==> src/rtl/mem_arbiter.sv <==
// Two-port (instruction fetch / data) arbiter in front of a single fixed-latency memory.
// One transaction is outstanding at a time; ties are broken round-robin.
module mem_arbiter #(
    parameter int MEM_LATENCY = 2
) (
    input  logic        clk,
    input  logic        rst,

    input  logic        i_req,
    input  logic [31:0] i_addr,
    output logic        i_ready,
    output logic [31:0] i_rdata,

    input  logic        d_req,
    input  logic        d_we,
    input  logic [31:0] d_addr,
    input  logic [31:0] d_wdata,
    output logic        d_ready,
    output logic [31:0] d_rdata,

    output logic        m_en,
    output logic        m_we,
    output logic [31:0] m_addr,
    output logic [31:0] m_wdata,
    input  logic [31:0] m_rdata,

    output logic        busy
);

    typedef enum logic [1:0] {
        IDLE,
        ACCESS,
        WAIT,
        DONE
    } state_t;

    // Counter is 4 bits wide, so MEM_LATENCY must stay within 1..15.
    localparam logic [3:0] CNT_LOAD = 4'(MEM_LATENCY - 1);

    state_t     state;
    logic [3:0] cnt;
    logic       owner_d;
    logic       owner_store;
    logic       last_d;
    logic       grant_d;

    // On a tie the port that was not served last wins.
    always_comb begin
        grant_d = d_req;
        if (i_req && d_req) begin
            grant_d = !last_d;
        end
    end

    always_ff @(posedge clk) begin
        if (rst) begin
            state       <= IDLE;
            cnt         <= '0;
            owner_d     <= 1'b0;
            owner_store <= 1'b0;
            last_d      <= 1'b1;
            m_en        <= 1'b0;
            m_we        <= 1'b0;
            m_addr      <= '0;
            m_wdata     <= '0;
            i_ready     <= 1'b0;
            d_ready     <= 1'b0;
            i_rdata     <= '0;
            d_rdata     <= '0;
            busy        <= 1'b0;
        end else begin
            case (state)
                IDLE: begin
                    if (i_req || d_req) begin
                        owner_d     <= grant_d;
                        owner_store <= grant_d && d_we;
                        m_addr      <= grant_d ? d_addr : i_addr;
                        m_wdata     <= grant_d ? d_wdata : 32'h0;
                        m_we        <= grant_d && d_we;
                        m_en        <= 1'b1;
                        busy        <= 1'b1;
                        state       <= ACCESS;
                    end
                end

                ACCESS: begin
                    m_en  <= 1'b0;
                    m_we  <= 1'b0;
                    cnt   <= CNT_LOAD;
                    state <= WAIT;
                end

                // Memory data is valid in the cycle the counter reaches zero.
                WAIT: begin
                    if (cnt != 4'd0) begin
                        cnt <= cnt - 4'd1;
                    end else begin
                        if (!owner_d) begin
                            i_rdata <= m_rdata;
                        end else if (!owner_store) begin
                            d_rdata <= m_rdata;
                        end
                        i_ready <= !owner_d;
                        d_ready <= owner_d;
                        state   <= DONE;
                    end
                end

                DONE: begin
                    i_ready <= 1'b0;
                    d_ready <= 1'b0;
                    busy    <= 1'b0;
                    last_d  <= owner_d;
                    state   <= IDLE;
                end
            endcase
        end
    end

endmodule
==> config.mk <==
export PLATFORM = asap7
export DESIGN_NAME = mem_arbiter
export DESIGN_NICKNAME = d
export VERILOG_FILES = /design/src/rtl/mem_arbiter.sv
export SDC_FILE = /design/constraint.sdc
export NUM_CORES = 1
export LEC_CHECK = 0
export ABC_AREA = 1
export BUFFER_PORTS_ARGS = -buffer_cell BUFx2_ASAP7_75t_R
export CAP_MARGIN = 15
export CORE_MARGIN = 1
export CORE_UTILIZATION = 50
export CORNER = WC
export CTS_BUF_LIST = BUFx8_ASAP7_75t_R
export DETAILED_ROUTE_END_ITERATION = 6
export PLACE_DENSITY = 0.87
export SLEW_MARGIN = 20
export SYNTH_ARGS = -nofsm -noshare
export SYNTH_HDL_FRONTEND = slang
export SYNTH_SLANG_ARGS = --single-unit
export TNS_END_PERCENT = 20
==> constraint.sdc <==
# times in ps, capacitances in fF
create_clock -name clk -period 450 [get_ports clk]
set_input_delay 22.5 -clock clk [delete_from_list [all_inputs] [get_ports clk]]
set_output_delay 22.5 -clock clk [all_outputs]
set_load 0.5 [all_outputs]
==> out/metrics.cfg, run 1 <==
[worst_setup_path]
crit_path_max_fanout=20
worst_setup_path_end_kind=register
cp-start-kind=register
critPathKind=reg -> reg
required_ps=521
cp.arrival_ps=487

[power]
vdd_drop_max_mv=2.30
p_sw_share_pct=30.2
p_int_w=0.000561
fin_total_pwr_w=0.000807
seqPwrFrac_pct=42.3
p_leak_nw=1910
power.switching_w=0.000243
p_comb_share_pct=28.0
clkPwrFrac_pct=29.7
powerDensity_nw_per_um2=5610

[cells_and_area]
area_growth_pct=36.7
final_nets=1423
fin_cells=1408
antenna_cells=0
drive_above_1_share_pct=57.4

[synthesis]
synth_adder_area_share_pct=0
syn_area_per_cell_um2=0.126
synth_ff_type=DFFHQNx1
yosys.cell_count.top_type=INVx1
ys_ff_latch=142
synthCells=837
netlist-cell-type-count=25
synth.largest_area_cell=DFFHQNx1
ys_async_sr_fraction_pct=0
synth-compound-area-share_pct=22.4
yosys_warnings=1
synth_simple_gate_area_share_pct=25.4
synth_xor_area_share_pct=0
synth_common_cells=175 x INVx1, 142 x DFFHQNx1, 99 x OAI21x1
synth_comb_area_leader=simple AND/OR/NAND/NOR gates
synth_top_cell_area_share_pct=39.3
netlist_area_um2=105
synth_area_leaders=DFFHQNx1 39%, OAI21x1 11%, NOR2x2 8.6%, AND2x2 8.1%, INVx1 7.3%
syn-num-nets=970
ys_seq_area_share_pct=39.3

[sta]
period_share_pct=92.5
hold_slack_ps=7.28
slew_violations=0
setup-tns-final_ps=0
tightest_slew_ps=171
max_freq_mhz=2400
fin_crit_ps=416
final_hold_viol_count=0
setup_viol=0
finalClockSkew_ps=6.14
relSlewSlack_pct=46.6
rsz0062_at_grt=false

[floorplan]
die_w_um=16.5
die-area_um2=273
pin_count=266
die_y_um=16.5
core_area_um2=207
start_util_pct=50.8
std_cell_rows=53

[clocking]
cts-root-buf=BUFx8
worstSkewPairLatency_ps=90
cts.sinks=142
cts_buffers=17
cts.path.max_buffers=2
htreeDepth=4
cts_tree=built
clkTransAtPathRegs_ps=26

[drt]
drcViolationCount=0
routed_wirelength_um=2440
num_vias=8302
via_per_inst=5.90
wl_per_cell_um=1.73
dr_wl_m4_um=332
drtPass1Iterations=3
drtIter0Drc=75
drt-m2-wl_um=800
ant_nets=0
dr_wl_m3_um=1190

[placed_design]
place_inst=1180
io_buffers=265
dp_hpwl_um=1630
gp_congestion=0.573

[global_routing]
grt_max_degree=60
grt.total_usage_pct=11.2
grt_pass1_vias=8564
grt_pass1_wl_um=3960
gr-total-overflow=0

[outcome]
status=completed

[worst_hold_path]
min_path_type=in -> reg

[job]
cap_violations=0

[logic make-up (layout without fill, tap and decap cells)]
logic type	after synthesis	in the layout
AOI/OAI and AO/OA	212	212
buffers and inverters	227	692
DFF	142	142
and+or+nand+nor	256	256
[worst max-delay path, cell delays in order (launching register included)]
cell      delay [ps]
DFFHQNx1         108
NAND2x1           42
NOR2x2            37
BUFx6f            48
BUFx6f            51
OA21x2            44
OA21x2            32
BUFx2             27
[repair_timing]
action | in CTS | in global routing
hold buffers | 197 | 0
setup buffers | 0 | 0
resized for setup | 0 | 0
endpoints found under the hold margin | 130 | 0
[stage by stage]
stage | setup slack [ps] | instance area, µm² | util (%)
finish | 33.6 | 144 | 69.5
global route | 25.2 | 144 | 69.5
CTS | 44.2 | 144 | 69.5
detailed placement | 60.3 | 125 | 60.2
global placement | 70.8 | 125 | 60.2
floorplan | 102 | 105 | -
[power by group through the flow]
| stage | Sequential (W) | Clock, W | Combinational [W] |
|---|---|---|---|
| finish | 0.000341 | 0.000240 | 0.000226 |
| global route | 0.000342 | 0.000252 | 0.000237 |
| CTS | 0.000341 | 0.000242 | 0.000224 |
| detailed placement | 0.000351 | 0 | 0.000195 |
| global placement | 0.000351 | 0 | 0.000193 |
| floorplan | 0.000350 | 0 | 0.000148 |
[sequential cells by signal, indices dropped and copies added, names as in the netlist, 2 cells and up]
name / flops
cnt: 4
d_rdata: 32
i_rdata: 32
m_addr: 32
m_wdata: 32
state: 2
[worst paths after layout]
path | start | end | slack [ps] | depth (start not counted)
hold / removal | d_we | m_we | 7 | 4
hold reg to reg | i_ready | i_ready | 99 | 2
setup reg to reg | state[0] | m_addr[16] | 34 | 7
setup / recovery | state[0] | m_addr[16] | 34 | 7
[routing by layer]
metal	part of all wire (%)	up-vias	global-route usage, %
M3	49	514	23.2
M6	0	0	0
M2	33	4233	21.8
M5	4.8	2	3.48
M1	-	3420	-
M4	14	133	6.42
M7	0	-	0
[layout by cell type, fill, tap and decap left out, types with 3 or more instances in the layout]
cell type  netlist  routed
NAND3x1          3       3
INVx4            0       3
DFFHQNx1       142     142
NAND2x1         72      72
NOR2x2          62      62
INVx1          175     175
AO21x1           7       7
BUFx5            5       3
BUFx8            1      17
INVx6            0       5
BUFx6f           9      14
AND2x2          98      98
INVx3            1       5
BUFx3            8       3
AOI21x1         40      40
AND3x1           3       3
OAI21x1         99      99
BUFx2           16     463
NOR2x1          12      12
OA21x2          66      66
[area by class of cell]
class / count / area, µm²
fillers: 917 / 63.2
multi-input cells: 468 / 50.3
flip-flops and latches: 142 / 41.4
repair buffers: 483 / 36.4
inverters: 178 / 7.90
well taps: 106 / 3.09
clock buffers: 17 / 2.97
clock inverters: 14 / 1.79
No activity file was read; power rests on OpenSTA's default activity.
==> run 2, diff against run 1 <==
==> constraint.sdc (replaced) <==
# times in ps, capacitances in fF
create_clock -name clk -period 450 [get_ports clk]
set_input_delay 135 -clock clk [delete_from_list [all_inputs] [get_ports clk]]
set_output_delay 135 -clock clk [all_outputs]
set_load 0.5 [all_outputs]
==> out/metrics.cfg, run 2 (synthesized netlist as in run 1, its figures left out) <==
[drt]
drtPass1Iterations=3  ; unchanged
ant_nets=0  ; unchanged
via_per_inst=5.98  ; +1.4%
wl_per_cell_um=1.67  ; -3.8%
drcViolationCount=0  ; unchanged
num_vias=7265  ; -12%
drtIter0Drc=78  ; +4.0%
routed_wirelength_um=2020  ; -17%

[clocking]
cts.path.max_buffers=2  ; unchanged
cts.sinks=142  ; unchanged
ctsResizeCount=0  ; unchanged
cts_setup_buffers=0  ; unchanged
htreeDepth=4  ; unchanged
cts-root-buf=BUFx8
clkTransAtPathRegs_ps=27  ; about the same
ctsHoldBuffers=0  ; -100%
worstSkewPairLatency_ps=89  ; about the same
cts_tree=built
cts_buffers=17  ; unchanged

[worst_setup_path]
endpoint=m_addr[17]
required_ps=519  ; about the same
worst_setup_path_end_kind=register
crit_start=state[0]
cp-start-kind=register
crit_path_max_fanout=25  ; +25%
cp.arrival_ps=468  ; -19 ps
reg2reg_from=state[0]
worstRegToRegCells=5  ; -2
r2r-end=m_addr[17]
critPathKind=reg -> reg
rrSetupSlack_ps=51  ; +18 ps

[power]
p_int_w=0.000543  ; -3.2%
vdd_drop_max_mv=2.24  ; -2.7%
p_comb_share_pct=24.7  ; -3.3 points
fin_total_pwr_w=0.000775  ; -3.9%
p_sw_share_pct=29.7  ; -0.48 points
power.switching_w=0.000230  ; -5.4%
p_leak_nw=1710  ; -10%
clkPwrFrac_pct=31.4  ; +1.7 points
seqPwrFrac_pct=43.9  ; +1.6 points
powerDensity_nw_per_um2=5980  ; +6.6%

[floorplan]
die_w_um=16.5  ; unchanged
core_area_um2=207  ; unchanged
die_y_um=16.5  ; unchanged
start_util_pct=50.8  ; unchanged
die-area_um2=273  ; unchanged
pin_count=266  ; unchanged
std_cell_rows=53  ; unchanged

[job]
cap_violations=0  ; unchanged

[sta]
setup_viol=0  ; unchanged
rsz0062_at_grt=false
relSlewSlack_pct=50.0  ; +3.4 points
tightest_slew_ps=160  ; -11.0 ps
slew_violations=0  ; unchanged
max_freq_mhz=2510  ; +4.4%
final_hold_viol_count=0  ; unchanged
period_share_pct=88.7  ; -3.9 points
fin_crit_ps=399  ; -17.5 ps
hold_slack_ps=78.1  ; +70.8 ps
setup-tns-final_ps=0  ; unchanged
finalClockSkew_ps=5.61  ; -0.531 ps

[cells_and_area]
drive_above_1_share_pct=50.0  ; -7.4 points
layout_commonest_cell=BUFx2
final_nets=1229  ; -14%
antenna_cells=0  ; unchanged
fin_cells=1215  ; -14%
nFillCells=1049  ; +14%
area_growth_pct=23.3
final_cell_mix=271 x BUFx2, 175 x INVx1, 142 x DFFHQNx1

[global_routing]
grt.busiest_layer=M2
grtUsagem4_pct=5.95  ; -0.47 points
grt_max_degree=51  ; -15%
grt.m2_usage_pct=20.3  ; -1.5 points
grt_pass1_vias=7083  ; -17%
gr-total-overflow=0  ; unchanged
grt.total_usage_pct=9.26  ; -2.0 points
grt.m3_usage_pct=16.5  ; -6.7 points
grt_pass1_wl_um=3280  ; -17%

[placed_design]
dp_hpwl_um=1620  ; -0.17%
place_inst=1183  ; +0.25%
gp_congestion=0.569  ; -0.59%
io_buffers=265  ; unchanged

[worst_hold_path]
min_path_type=in -> reg
min_delay_path_depth=3  ; -1

[outcome]
status=completed

[run 2: changes by cell type in the layout (fill, tap and decap cells not counted)]
cell,delta
BUFx8,+1
INVx3,-1
BUFx6f,-8
INVx2,+1
INVx6,-1
BUFx12f,+2
BUFx3,+4
BUFx2,-192
INVx5,+1
[run 2: worst min-delay path by stage]
stage	startpoint	slack [ps]	endpoint
detailed placement	d_ready	99	d_ready
finish	d_wdata[30]	78	m_wdata[30]
global placement	d_ready	98	d_ready
global route	d_wdata[30]	73	m_wdata[30]
CTS	d_wdata[30]	76	m_wdata[30]
floorplan	d_ready	94	d_ready
[run 2: power by group through the flow]
stage	Clock, W	Sequential (W)	Combinational, W
3_3_place_gp	0	0.000351	0.000190
2_1_floorplan	0	0.000350	0.000148
3_5_place_dp	0	0.000351	0.000193
5_1_grt	0.000255	0.000342	0.000202
4_1_cts	0.000246	0.000341	0.000193
6_report	0.000243	0.000341	0.000192
[run 2: through the flow]
stage | utilization, % | instance area, µm² | setup WS, ps
floorplan | - | 105 | 87.7
global placement | 60.0 | 124 | 18.3
detailed placement | 60.3 | 125 | 10.1
CTS | 62.7 | 130 | 56.1
global route | 62.7 | 130 | 40.2
finish | 62.7 | 130 | 51.1
[run 2: per-layer routing]
layer	routed length (µm)	part of all wire [%]
M2	743	37
M3	865	43
M4	302	15
M5	112	5.5
M6	0	0
M7	0	0
[run 2: layout make-up]
class	count	area, µm²	area share (%)
clock buffer	18	3.15	2.43
clock inverter	14	1.76	1.36
inverter	178	7.90	6.09
multi-input combinational	468	50.3	38.8
sequential	142	41.4	31.9
tap	106	3.09	2.38
timing repair buffer	289	22.1	17.0
[run 2: worst max-delay path, cell delays in order (launching register included)]
cell and delay (ps):
DFFHQNx1 108, NAND2x1 44, NOR2x2 44, BUFx3 86, OA21x2 58, OA21x2 32
